**src/rtl/instr_fetch_sequencer_pkg.sv**
```systemverilog
// Shared types and encodings for the instruction fetch front end.
package pkg_cpu;

    // Fetch controller states; DRAIN waits out a bus read orphaned by a redirect.
    typedef enum logic [2:0] {
        FETCH_HW0 = 3'd0,
        FETCH_HW1 = 3'd1,
        FETCH_HW2 = 3'd2,
        PRESENT   = 3'd3,
        DRAIN     = 3'd4
    } fetch_state_t;

    // Location of the instruction-length group field inside hw0.
    localparam int CPU_IE_HW0_ENC_GROUP_MSB = 15;
    localparam int CPU_IE_HW0_ENC_GROUP_LSB = 14;

    // Length map: group 0 -> 1 halfword, groups 1/2 -> 2, group 3 -> 3.
    function automatic logic [1:0] instr_num_hws(input logic [1:0] group);
        case (group)
            2'd0:       return 2'd1;
            2'd1, 2'd2: return 2'd2;
            default:    return 2'd3;
        endcase
    endfunction

endpackage

```
**src/rtl/instr_fetch_sequencer.sv**
```systemverilog
// Fetch controller: reads halfwords over a req/ack port, assembles 1-3
// halfword instructions into {hw0,hw1,hw2} and hands them to decode.
//
// Handshakes:
//  - memory port: a transfer completes in any cycle with mem_req & mem_ack.
//    Once raised, mem_req and mem_addr hold until acked (no abort).
//  - decode port: handoff happens in any cycle with instr_valid & instr_ready.
//    While instr_valid & !instr_ready, all instr_* outputs hold stable.
//    A branch_valid in the handoff cycle voids the handoff.
module instr_fetch_sequencer
    import pkg_cpu::*;
#(
    parameter int                    ADDR_WIDTH = 32,
    parameter logic [ADDR_WIDTH-1:0] RESET_PC   = '0
) (
    input  logic                  clk,
    input  logic                  rst,
    output logic                  mem_req,
    output logic [ADDR_WIDTH-1:0] mem_addr,
    input  logic                  mem_ack,
    input  logic [15:0]           mem_rdata,
    output logic                  instr_valid,
    input  logic                  instr_ready,
    output logic [47:0]           instr_word,
    output logic [ADDR_WIDTH-1:0] instr_pc,
    output logic [1:0]            instr_num_hws,
    input  logic                  branch_valid,
    input  logic [ADDR_WIDTH-1:0] branch_target,
    output fetch_state_t          dbg_state
);

    localparam logic [ADDR_WIDTH-1:0] HW_STEP = ADDR_WIDTH'(2);

    fetch_state_t          state_q, state_n;
    logic [ADDR_WIDTH-1:0] fetch_pc_q, fetch_pc_n;
    logic [ADDR_WIDTH-1:0] drain_pc_q, drain_pc_n;
    logic                  req_q, req_n;
    logic                  valid_q, valid_n;
    logic [15:0]           hw0_q, hw0_n;
    logic [15:0]           hw1_q, hw1_n;
    logic [15:0]           hw2_q, hw2_n;
    logic [ADDR_WIDTH-1:0] pc_q, pc_n;
    logic [1:0]            num_q, num_n;

    logic                  ack_fire;
    logic [ADDR_WIDTH-1:0] branch_pc;
    logic [1:0]            new_len;

    assign ack_fire  = req_q & mem_ack;
    assign branch_pc = {branch_target[ADDR_WIDTH-1:1], 1'b0};
    assign new_len   = pkg_cpu::instr_num_hws(
                           mem_rdata[CPU_IE_HW0_ENC_GROUP_MSB:CPU_IE_HW0_ENC_GROUP_LSB]);

    assign mem_req       = req_q;
    assign mem_addr      = fetch_pc_q;
    assign instr_valid   = valid_q;
    assign instr_word    = {hw0_q, hw1_q, hw2_q};
    assign instr_pc      = pc_q;
    assign instr_num_hws = num_q;
    assign dbg_state     = state_q;

    // State and datapath registers; reset returns everything to idle at RESET_PC.
    always_ff @(posedge clk or posedge rst) begin
        if (rst) begin
            state_q    <= FETCH_HW0;
            fetch_pc_q <= RESET_PC;
            drain_pc_q <= RESET_PC;
            req_q      <= 1'b0;
            valid_q    <= 1'b0;
            hw0_q      <= '0;
            hw1_q      <= '0;
            hw2_q      <= '0;
            pc_q       <= '0;
            num_q      <= '0;
        end else begin
            state_q    <= state_n;
            fetch_pc_q <= fetch_pc_n;
            drain_pc_q <= drain_pc_n;
            req_q      <= req_n;
            valid_q    <= valid_n;
            hw0_q      <= hw0_n;
            hw1_q      <= hw1_n;
            hw2_q      <= hw2_n;
            pc_q       <= pc_n;
            num_q      <= num_n;
        end
    end

    // Next-state, assembly and bus control; a redirect overrides everything.
    always_comb begin
        state_n    = state_q;
        fetch_pc_n = fetch_pc_q;
        drain_pc_n = drain_pc_q;
        valid_n    = valid_q;
        hw0_n      = hw0_q;
        hw1_n      = hw1_q;
        hw2_n      = hw2_q;
        pc_n       = pc_q;
        num_n      = num_q;

        if (branch_valid) begin
            valid_n = 1'b0;
            if (req_q && !mem_ack) begin
                // Read in flight: let it finish, remember only the newest target.
                state_n    = DRAIN;
                drain_pc_n = branch_pc;
            end else begin
                // Bus idle or completing now: drop any data, restart at target.
                state_n    = FETCH_HW0;
                fetch_pc_n = branch_pc;
            end
        end else begin
            case (state_q)
                FETCH_HW0: begin
                    if (ack_fire) begin
                        hw0_n      = mem_rdata;
                        hw1_n      = '0;
                        hw2_n      = '0;
                        pc_n       = fetch_pc_q;
                        num_n      = new_len;
                        fetch_pc_n = fetch_pc_q + HW_STEP;
                        if (new_len == 2'd1) begin
                            state_n = PRESENT;
                            valid_n = 1'b1;
                        end else begin
                            state_n = FETCH_HW1;
                        end
                    end
                end
                FETCH_HW1: begin
                    if (ack_fire) begin
                        hw1_n      = mem_rdata;
                        fetch_pc_n = fetch_pc_q + HW_STEP;
                        if (num_q == 2'd2) begin
                            state_n = PRESENT;
                            valid_n = 1'b1;
                        end else begin
                            state_n = FETCH_HW2;
                        end
                    end
                end
                FETCH_HW2: begin
                    if (ack_fire) begin
                        hw2_n      = mem_rdata;
                        fetch_pc_n = fetch_pc_q + HW_STEP;
                        state_n    = PRESENT;
                        valid_n    = 1'b1;
                    end
                end
                PRESENT: begin
                    if (instr_ready) begin
                        state_n = FETCH_HW0;
                        valid_n = 1'b0;
                    end
                end
                DRAIN: begin
                    if (ack_fire) begin
                        state_n    = FETCH_HW0;
                        fetch_pc_n = drain_pc_q;
                    end
                end
                default: begin
                    state_n = FETCH_HW0;
                    valid_n = 1'b0;
                end
            endcase
        end
    end

    // Request whenever the next state still needs a halfword from memory.
    always_comb begin
        req_n = (state_n != PRESENT);
    end

endmodule
```
**config.mk**
```make
export PLATFORM = ihp-sg13g2
export DESIGN_NAME = instr_fetch_sequencer
export DESIGN_NICKNAME = d
export VERILOG_FILES = /design/src/rtl/instr_fetch_sequencer_pkg.sv /design/src/rtl/instr_fetch_sequencer.sv
export SDC_FILE = /design/constraint.sdc
export NUM_CORES = 1
export LEC_CHECK = 0
export BUFFER_PORTS_ARGS = -buffer_cell sg13g2_buf_4
export CELL_PAD_IN_SITES_DETAIL_PLACEMENT = 0
export CELL_PAD_IN_SITES_GLOBAL_PLACEMENT = 1
export CORE_ASPECT_RATIO = 0.5
export CORE_MARGIN = 17
export CORE_UTILIZATION = 49
export CTS_BUF_LIST = sg13g2_buf_8
export DETAILED_ROUTE_END_ITERATION = 12
export GPL_ROUTABILITY_DRIVEN = 0
export HOLD_SLACK_MARGIN = 0.03
export PLACE_DENSITY_LB_ADDON = 0.1
export SKIP_CTS_REPAIR_TIMING = 1
export SLEW_MARGIN = 30
export SYNTH_ARGS = -nofsm -noshare
export SYNTH_HDL_FRONTEND = slang
export SYNTH_SLANG_ARGS = --single-unit
```
**constraint.sdc**
```tcl
create_clock -name clk -period 8.7 [get_ports clk]
set_clock_uncertainty 0.05 [all_clocks]
set_input_delay 0.87 -clock clk [delete_from_list [all_inputs] [get_ports clk]]
set_output_delay 0.87 -clock clk [all_outputs]
set_load 0.05 [all_outputs]
```
==> results of run 1 <==
## state kept, by name, summed over array words and instances (netlist names)
register,cells
dbg_state,3
drain_pc_q,31
hw0_q,16
hw1_q,16
hw2_q,16
instr_num_hws,2
instr_pc,31
instr_valid,1
mem_addr,31
mem_req,1
## Yosys cell counts
cell type	n
or3_1	2
a21o_1	16
buf_16	1
a21oi_1	33
mux2_2	1
a221oi_1	14
buf_8	4
or3_2	1
nor3_1	15
nand3_1	24
or4_1	3
nand4_1	23
dfrbpq_1	148
buf_1	47
inv_1	36
and2_1	14
tielo	1
nand2_1	61
nor4_1	10
nor2b_1	25
a22oi_1	14
nand3b_1	4
nor4_2	1
or2_1	4
nor3_2	1
and4_1	7
and3_1	8
mux2_1	79
o21ai_1	80
buf_2	13
nor2_1	26
buf_4	2
nand2b_1	4
## final timing paths
check / end / slack [ns] / depth (start not counted)
worst max-delay path: mem_addr[31] / 6.36 / 10
worst min-delay path: hw2_q[3] / 0.23 / 2
worst max register to register: mem_addr[31] / 6.71 / 9
worst min register to register: hw2_q[3] / 0.23 / 2
max in group asynchronous: hw1_q[4] / 6.64 / 7
min in group asynchronous: mem_addr[10] / 0.87 / 2
## metal layers
layer	vias up	part of all wire [%]
Metal4	2	2.1
Metal5	-	0.0034
Metal1	3164	-
Metal3	86	44
Metal2	2816	54
## report_power, final
part | internal, mW | switching (mW)
clock | 0.416 | 0.224
combinational | 0.230 | 0.342
sequential | 1.12 | 0.0775
## cell usage in the layout (no fill, tap or decap), types with 15 or more instances in the layout
| cell type | n |
|---|---|
| nand4_1 | 23 |
| nor2_1 | 26 |
| mux2_1 | 79 |
| nand3_1 | 24 |
| dfrbpq_1 | 148 |
| nor3_1 | 15 |
| buf_1 | 90 |
| nand2_1 | 61 |
| a21o_1 | 16 |
| buf_4 | 168 |
| o21ai_1 | 80 |
| nor2b_1 | 25 |
| inv_1 | 48 |
| buf_8 | 49 |
| a21oi_1 | 33 |
## cells by family after synthesis
| group | synth area share (%) |
|---|---|
| AND/OR/NAND/NOR | 16.18 |
| AO/OA/AOI/OAI | 11.94 |
| flip-flops | 54.66 |
| buffers and inverters | 6.210 |
| multiplexers | 10.96 |
| other | 0.05471 |
## per-stage QoR
| step | cell area [um2] | utilization (%) | hold WS (ns) | worst slack [ns] |
|---|---|---|---|---|
| after floorplan | 13270 | - | 0.2133 | 5.049 |
| after global placement | 15740 | 59.73 | 0.2234 | 6.080 |
| after detailed placement | 15740 | 59.73 | 0.2279 | 6.070 |
| after CTS | 16960 | 64.37 | 0.2352 | 6.389 |
| after global routing | 16960 | 64.37 | 0.2506 | 6.255 |
| final | 16960 | 64.37 | 0.2297 | 6.361 |
## final cells by class
cell class | count | share of cell area [%]
Multi-Input combinational cell | 470 | 30.57
Tie cell | 2 | 0.08560
Inverter | 36 | 1.156
Clock buffer | 49 | 6.816
Sequential cell | 148 | 42.76
Clock inverter | 12 | 0.3852
Timing Repair Buffer | 258 | 18.23
## worst max-delay path, delay by kind of cell
family | cells | cell delay [ns]
buffers and inverters | 5 | 0.81
and+or+nand+nor | 5 | 0.78
==> impl_metrics.yaml, run 1 <==
timing:
  fin_setup_tns_ns: 0
  finalSetupViolCount: 0
  drv_fanout: 1
  slew_viol_final: 0
  rsz0062_at_grt: "false"
  final_hold_viol_count: 0
  fin_crit_ns: 2.339
  max_freq_mhz: 427.6
  relSlewSlack_pct: 80.58
  worstMarginPinSlew_ns: 0.4870
  fin_crit_sh_pct: 26.88
global_route:
  top_usage_layer: "Metal2"
  grt_util_metal3_pct: 15.57
  grt_antenna_before_repair: 0
  grt-ovfl-total: 0
  track_usage_pct: 9.745
  grt_pass1_vias: 6467
  grt_pass1_wl_um: 45840
  use_metal4_pct: 0
  grt_use_metal2_pct: 24.63
  grt_max_degree: 17
placement:
  io_buffers: 168
  dp.cells: 914
  dp_hpwl_um: 22610
detailed_routing:
  wl_metal4_um: 610
  dr.pass1.iters: 4
  wl_metal3_um: 12940
  drtAntennaViolNets: 0
  avgRoutedWirePerCell_um: 29.97
  drcViolationCount: 0
  wirelength_metal2_um: 15670
  drt_iter0_drc: 318
  vias: 6068
  viasPerCell: 6.224
  routed_wl_um: 29220
critical_path:
  crit_top_cell: "buf_1"
  crit_arrival_ns: 2.47
  crit_type: "input port to flip-flop"
  reg2reg_from: "dbg_state[2]"
  timing.critical_path.slowest_stage_cell: "nand2b_1"
  crit_required_ns: 8.84
  slowest_delay_ns: 0.26
  cp-startpoint: "branch_valid"
  critPathCaptureType: "flip-flop"
  critPathLaunchType: "input port"
  worstPathMaxFanout: 8
  crit_chain: "buf_4 > or2_1 > buf_1 > nand2b_1 > buf_1 > buf_1 > buf_1 > nor2_1 > and3_1 > or3_1"
power_and_ir_drop:
  p_total_mw: 2.406
  p_leak_nw: 722.5
  power_density_nw_per_um2: 141.9
  ir_drop_uv: 2597
layout:
  diodes: 0
  final-instance-count-excl-fill: 975
  area_delta_synth_final_pct: 27.83
  num-fill-cells: 1264
  layout-drive-gt1-share_pct: 22.67
  seq_area_um2: 7250
  final_nets: 1018
  multi_input_area_um2: 5184
cts:
  cts_max_level: 5
  cts_buffers: 49
  cts_max_path_buffers: 3
  cts.sinks: 148
  clkTransAtPathRegs_ns: 0.03
  cts_tree: "done"
  clock_latency_ns: 0.30
  root_buffer: "buf_8"
die:
  initial_core_util_pct: 50.35
  core_um2: 26350
  die_h_um: 150.3
  die_w_um: 266.7
  rows: 30
  dieArea_um2: 40090
  taps: 0
  pin_count: 172
logic_synthesis:
  ys_seq_elements: 148
  avgSynthCellArea_um2: 18.37
  yosys.area.top_type: "dfrbpq_1"
  yosys.area.top_type_share_pct: 54.66
  synth_cell_type_count: 33
  synth_cells: 722
  ys_seq_area_share_pct: 54.66
  synthTopCellsByArea: "dfrbpq_1, mux2_1, o21ai_1"
  synth_area_um2: 13270
  yosys_warnings: 1
outcome:
  violations: "fanout limit"
  status: "finished with violations"
hold_path:
  min_path_type: "flip-flop to flip-flop"
  worstHoldStart: "hw2_q[3]"
run:
  cap_violations: 0
(Power assumes the default switching activity.)
==> run 2, diff against run 1 <==
ABC_AREA = 1   (was unset)
CORE_UTILIZATION = 39   (was 49)
clock period = 2.1 ns   (was 8.7 ns; I/O delays follow)
==> impl_metrics.yaml, run 2 <==
logic_synthesis:
  yosysMostFrequentCell: "dfrbpq_1"
  synth_comb_area_leader: "compound AO/OA/AOI/OAI gates"
  avgSynthCellArea_um2: 17.97
  synth_cells: 659
  synthTopCellsByArea: "dfrbpq_1, nand2_1, mux2_1"
  yosys.area.top_type_share_pct: 61.24
  yosys_warnings: 1
  synth_cell_type_count: 24
  synth_area_um2: 11840
  yosys.area.top_type: "dfrbpq_1"
  synth_xor_area_share_pct: 0
  ys.flop_type: "dfrbpq_1"
  ys_seq_elements: 148
  yosys-top-cells-count: "dfrbpq_1, nand2_1, nor2_1"
  synthSimpleGateAreaFrac_pct: 13.81
  synth-compound-area-share_pct: 14.10
  synthMuxAreaShare_pct: 4.751
  ys_seq_area_share_pct: 61.24
critical_path:
  cp_num_cells: 18
  crit_path_end: "mem_addr[28]"
  rrSetupSlack_ns: -0.11
  crit_chain: "nand3_1 > nor3_2 > nand4_1 > buf_2 > nor3_2 > nand4_1 > nor3_2 > nand4_1 > buf_2 > nor3_2 > nand4_1 > buf_2 > buf_1 > nor2_2 > nand2_2 > nand2_1 > nand3_1 > a22oi_1"
  crit_arrival_ns: 2.32
  critPathCaptureType: "flip-flop"
  cp-startpoint: "mem_addr[1]"
  reg2reg_from: "mem_addr[1]"
  crit_type: "flip-flop to flip-flop"
  worstPathMaxFanout: 3
  crit_family: "simple AND/OR/NAND/NOR gates"
  critPathLaunchType: "flip-flop"
  cp_num_buf_inv: 4
  slowest_delay_ns: 0.18
  reg2regPathDepth: 18
  crit_required_ns: 2.21
  timing.critical_path.slowest_stage_cell: "dfrbpq_1"
  r2r-end: "mem_addr[28]"
global_route:
  grt_pass1_wl_um: 41610
  grt_pass1_vias: 6037
  grt-ovfl-total: 0
  grt_max_degree: 17
  grt_antenna_before_repair: 0
  track_usage_pct: 8.120
layout:
  diodes: 0
  layout_common_cells: "buf_4, dfrbpq_1, buf_1"
  num-fill-cells: 1666
  layout-drive-gt1-share_pct: 25.83
  area_delta_synth_final_pct: 36.71
  fin_util_pct: 54.46
  final_common_cell: "buf_4"
  multi_input_area_um2: 3892
  final-instance-count-excl-fill: 968
  seq_area_um2: 7250
  final_nets: 1011
detailed_routing:
  vias: 5592
  viasPerCell: 5.777
  drcViolationCount: 0
  drt_iter0_drc: 247
  drtAntennaViolNets: 0
  routed_wl_um: 26920
  dr.pass1.iters: 4
  avgRoutedWirePerCell_um: 27.80
placement:
  preCtsSetupSlack_ns: -0.1130
  dp_hpwl_um: 20810
  dp.cells: 891
  io_buffers: 168
die:
  pin_count: 172
  initial_core_util_pct: 39.83
  core_um2: 29730
  rows: 32
  die_w_um: 280.4
  die_h_um: 157.2
  taps: 0
  dieArea_um2: 44080
cts:
  clkTransAtPathRegs_ns: 0.03
  cts.sinks: 148
  cts_buffers: 49
  clock_latency_ns: 0.30
  cts_max_path_buffers: 3
  cts_max_level: 5
  cts_tree: "done"
  root_buffer: "buf_8"
timing:
  relSlewSlack_pct: 89.78
  max_freq_mhz: 452.7
  worstMarginPinSlew_ns: 0.2563
  slew_viol_final: 0
  finalSetupViolCount: 5
  fin_crit_sh_pct: 105.2
  final_hold_viol_count: 0
  fin_crit_ns: 2.209
  drv_fanout: 1
  worst_slack_ns: -0.1091
  rsz0062_at_grt: "true"
  whs_ns: 0.05953
run:
  cap_violations: 0
outcome:
  status: "finished with violations"
  violations: "fanout limit, setup timing"
power_and_ir_drop:
  p_total_mw: 10.25
  power_density_nw_per_um2: 633.4
  ir_drop_uv: 8990
  p_leak_nw: 959.7
hold_path:
  min_path_type: "input port to flip-flop"
[run 2: cell count changes in the layout (fill, tap and decap cells not counted), sizes merged, moves of 17 or more]
cell	delta
mux2	-49
nor2	+48
a22oi	+19
a21oi	+25
nand4	-17
nor2b	-25
buf	+21
inv	+39
o21ai	-37
nand2	+19
[run 2: cells by family after synthesis]
logic type | count (synthesis)
AO/OA/AOI/OAI | 161
flip-flops | 148
other | 1
AND/OR/NAND/NOR | 204
buffers and inverters | 114
multiplexers | 31
[run 2: power breakdown]
part	switching [mW]	internal (mW)
Combinational	1.69	0.956
Clock	0.908	1.72
Sequential	0.286	4.69
Total	2.89	7.36
[run 2: how the worst min path moves through the flow]
stage,start,to,slack [ns],depth (start not counted)
after detailed placement,hw2_q[13],hw2_q[13],0.23,2
after global placement,hw1_q[0],hw1_q[0],0.23,2
after CTS,mem_rdata[12],hw1_q[12],0.02,3
final,branch_target[2],drain_pc_q[2],0.06,2
after global routing,branch_target[14],drain_pc_q[14],0.03,2
after floorplan,drain_pc_q[1],drain_pc_q[1],0.25,1
[run 2: routing by layer]
metal | wire, um | share of wire (%) | vias to the layer above | global-route usage, %
Metal4 | 124 | 0.46 | 0 | 0
Metal1 | - | - | 2983 | -
Metal2 | 15520 | 58 | 2576 | 21.11
Metal3 | 11270 | 42 | 33 | 12.38
Metal5 | 0 | 0 | - | 0
[run 2: stage by stage]
stage | TNS, ns | area [um2]
2_1_floorplan | -2.356 | 11860
3_3_place_gp | -0.08486 | 14770
3_5_place_dp | -0.2965 | 14770
4_1_cts | -0.7596 | 15990
5_1_grt | -2.012 | 16190
6_report | -0.4556 | 16190
[run 2: area by class of cell]
class                      instances  share of cell area [%]
clock buffer                      49                   7.140
multi-input combinational        396                   24.04
sequential                       148                   44.79
timing repair buffer             286                   20.93
clock inverter                    12                  0.4035
tie                                2                 0.08967
inverter                          75                   2.612
==> run 3, diff against run 2 <==
CAP_MARGIN = 20   (was unset)
PLACE_DENSITY = 0.82   (was unset)
PLACE_DENSITY_LB_ADDON = unset   (was 0.1)
==> impl_metrics.yaml, run 3 (synthesis gave the netlist of run 2 again) <==
global_route:
  grt_max_degree: 17
  grt_antenna_before_repair: 0
  grt_pass1_wl_um: 42080
  grt-ovfl-total: 0
  grt_pass1_vias: 6002
  track_usage_pct: 8.146
power_and_ir_drop:
  power_density_nw_per_um2: 641.3
  ir_drop_uv: 7903
  combPwrFrac_pct: 25.9
  netSwitchingFraction_pct: 28.41
  intPower_mw: 7.354
  switchingPower_mw: 2.918
  p_total_mw: 10.27
  p_clk_share_pct: 25.6
  p_leak_nw: 978.7
  pwr-share-seq_pct: 48.5
cts:
  cts_max_path_buffers: 3
  clkTransAtPathRegs_ns: 0.03
  cts_buffers: 49
  cts_max_level: 5
  clock_latency_ns: 0.30
  cts_tree: "done"
  cts.sinks: 148
  root_buffer: "buf_8"
timing:
  whs_ns: 0.05263
  final_hold_viol_count: 0
  relSlewSlack_pct: 89.70
  max_freq_mhz: 463.6
  worstMarginPinSlew_ns: 0.2583
  fin_crit_ns: 2.157
  worst_slack_ns: -0.05710
  finalSetupViolCount: 3
  fin_crit_sh_pct: 102.7
  rsz0062_at_grt: "true"
  drv_fanout: 1
  slew_viol_final: 0
critical_path:
  critPathLaunchType: "flip-flop"
  crit_required_ns: 2.22
  crit_type: "flip-flop to flip-flop"
  critPathCaptureType: "flip-flop"
  crit_arrival_ns: 2.28
  worstPathMaxFanout: 4
placement:
  preCtsSetupSlack_ns: -0.05309
  dpl-instance-area_um2: 14730
  dp_hpwl_um: 21250
  io_buffers: 168
die:
  dieArea_um2: 44080
  die_h_um: 157.2
  core_um2: 29730
  pin_count: 172
  die_w_um: 280.4
  taps: 0
  initial_core_util_pct: 39.83
  rows: 32
detailed_routing:
  viasPerCell: 6.079
  routed_wl_um: 27170
  dr.pass1.iters: 6
  vias: 5781
  avgRoutedWirePerCell_um: 28.57
  drtAntennaViolNets: 0
  drt_iter0_drc: 296
  drcViolationCount: 0
layout:
  area_delta_synth_final_pct: 35.29
  final_area_um2: 16020
  final_nets: 994
  layout_common_cells: "buf_4, dfrbpq_1, buf_1"
  layout-drive-gt1-share_pct: 25.34
  fin_util_pct: 53.89
  num-fill-cells: 1620
  diodes: 0
  final_common_cell: "buf_4"
hold_path:
  min_path_type: "input port to flip-flop"
run:
  cap_violations: 0
outcome:
  status: "finished with violations"
  violations: "fanout limit, setup timing"
[run 3: cell count changes in the layout (fill, tap and decap cells not counted)]
cell,delta
buf_1,-7
buf_2,-6
dlygate4sd3_1,-4
inv_1,+2
inv_2,-2
buf_4,-1
buf_8,+1
nand2_1,+1
nand2_2,-1
[run 3: path summary, 6_finish.rpt]
path | depth (start not counted) | start | to | slack [ns]
max in group asynchronous | 5 | rst | mem_addr[2] | 1.15
min | 3 | mem_rdata[14] | instr_num_hws[0] | 0.05
min in group asynchronous | 3 | rst | instr_pc[24] | 0.28
max | 15 | mem_addr[3] | mem_addr[31] | -0.06
min reg2reg | 2 | hw1_q[0] | hw1_q[0] | 0.24
max reg2reg | 15 | mem_addr[3] | mem_addr[31] | -0.06
[run 3: area by class of cell]
cell class / instances / area, um2 / area share, %
sequential: 148 / 7250 / 45.26
multi-input combinational: 396 / 3888 / 24.27
timing repair buffer: 269 / 3226 / 20.14
clock buffer: 49 / 1156 / 7.215
inverter: 75 / 419.1 / 2.616
clock inverter: 12 / 65.32 / 0.4077
tie: 2 / 14.52 / 0.09061
[run 3: power by group through the flow]
stage                     Sequential (mW)  Clock (mW)  Combinational, mW
after global placement               5.00           0               2.66
after CTS                            4.99        2.66               2.69
after global routing                 5.04        2.81               2.84
after floorplan                      5.92           0              0.632
final                                4.98        2.63               2.66
after detailed placement             5.01           0               2.68
[run 3: stage by stage]
stage / setup TNS (ns) / cells
after floorplan: -2.356 / 660
after global placement: 0 / 886
after detailed placement: -0.09483 / 886
after CTS: -0.2148 / 947
after global routing: -2.170 / 951
final: -0.1130 / 951
[run 3: per-layer routing]
layer / part of all wire (%) / wire length, um / GRT usage [%]
Metal5: 0 / 0 / 0
Metal4: 2.1 / 568 / 0
Metal3: 39 / 10530 / 11.60
Metal2: 59 / 16070 / 22.24
[run 3: worst max-delay path, stage by stage (launching register included)]
cell and delay, ns:
dfrbpq_1 0.18, nand3_1 0.12, nor3_2 0.10, nand4_1 0.18, nor3_2 0.13, nand4_1 0.16
nor3_2 0.11, nand4_1 0.19, nor3_2 0.14, nand4_1 0.11, buf_2 0.11, nor3_2 0.11
nand3_1 0.12, nand2_1 0.06, nand3_1 0.09, a21oi_2 0.07
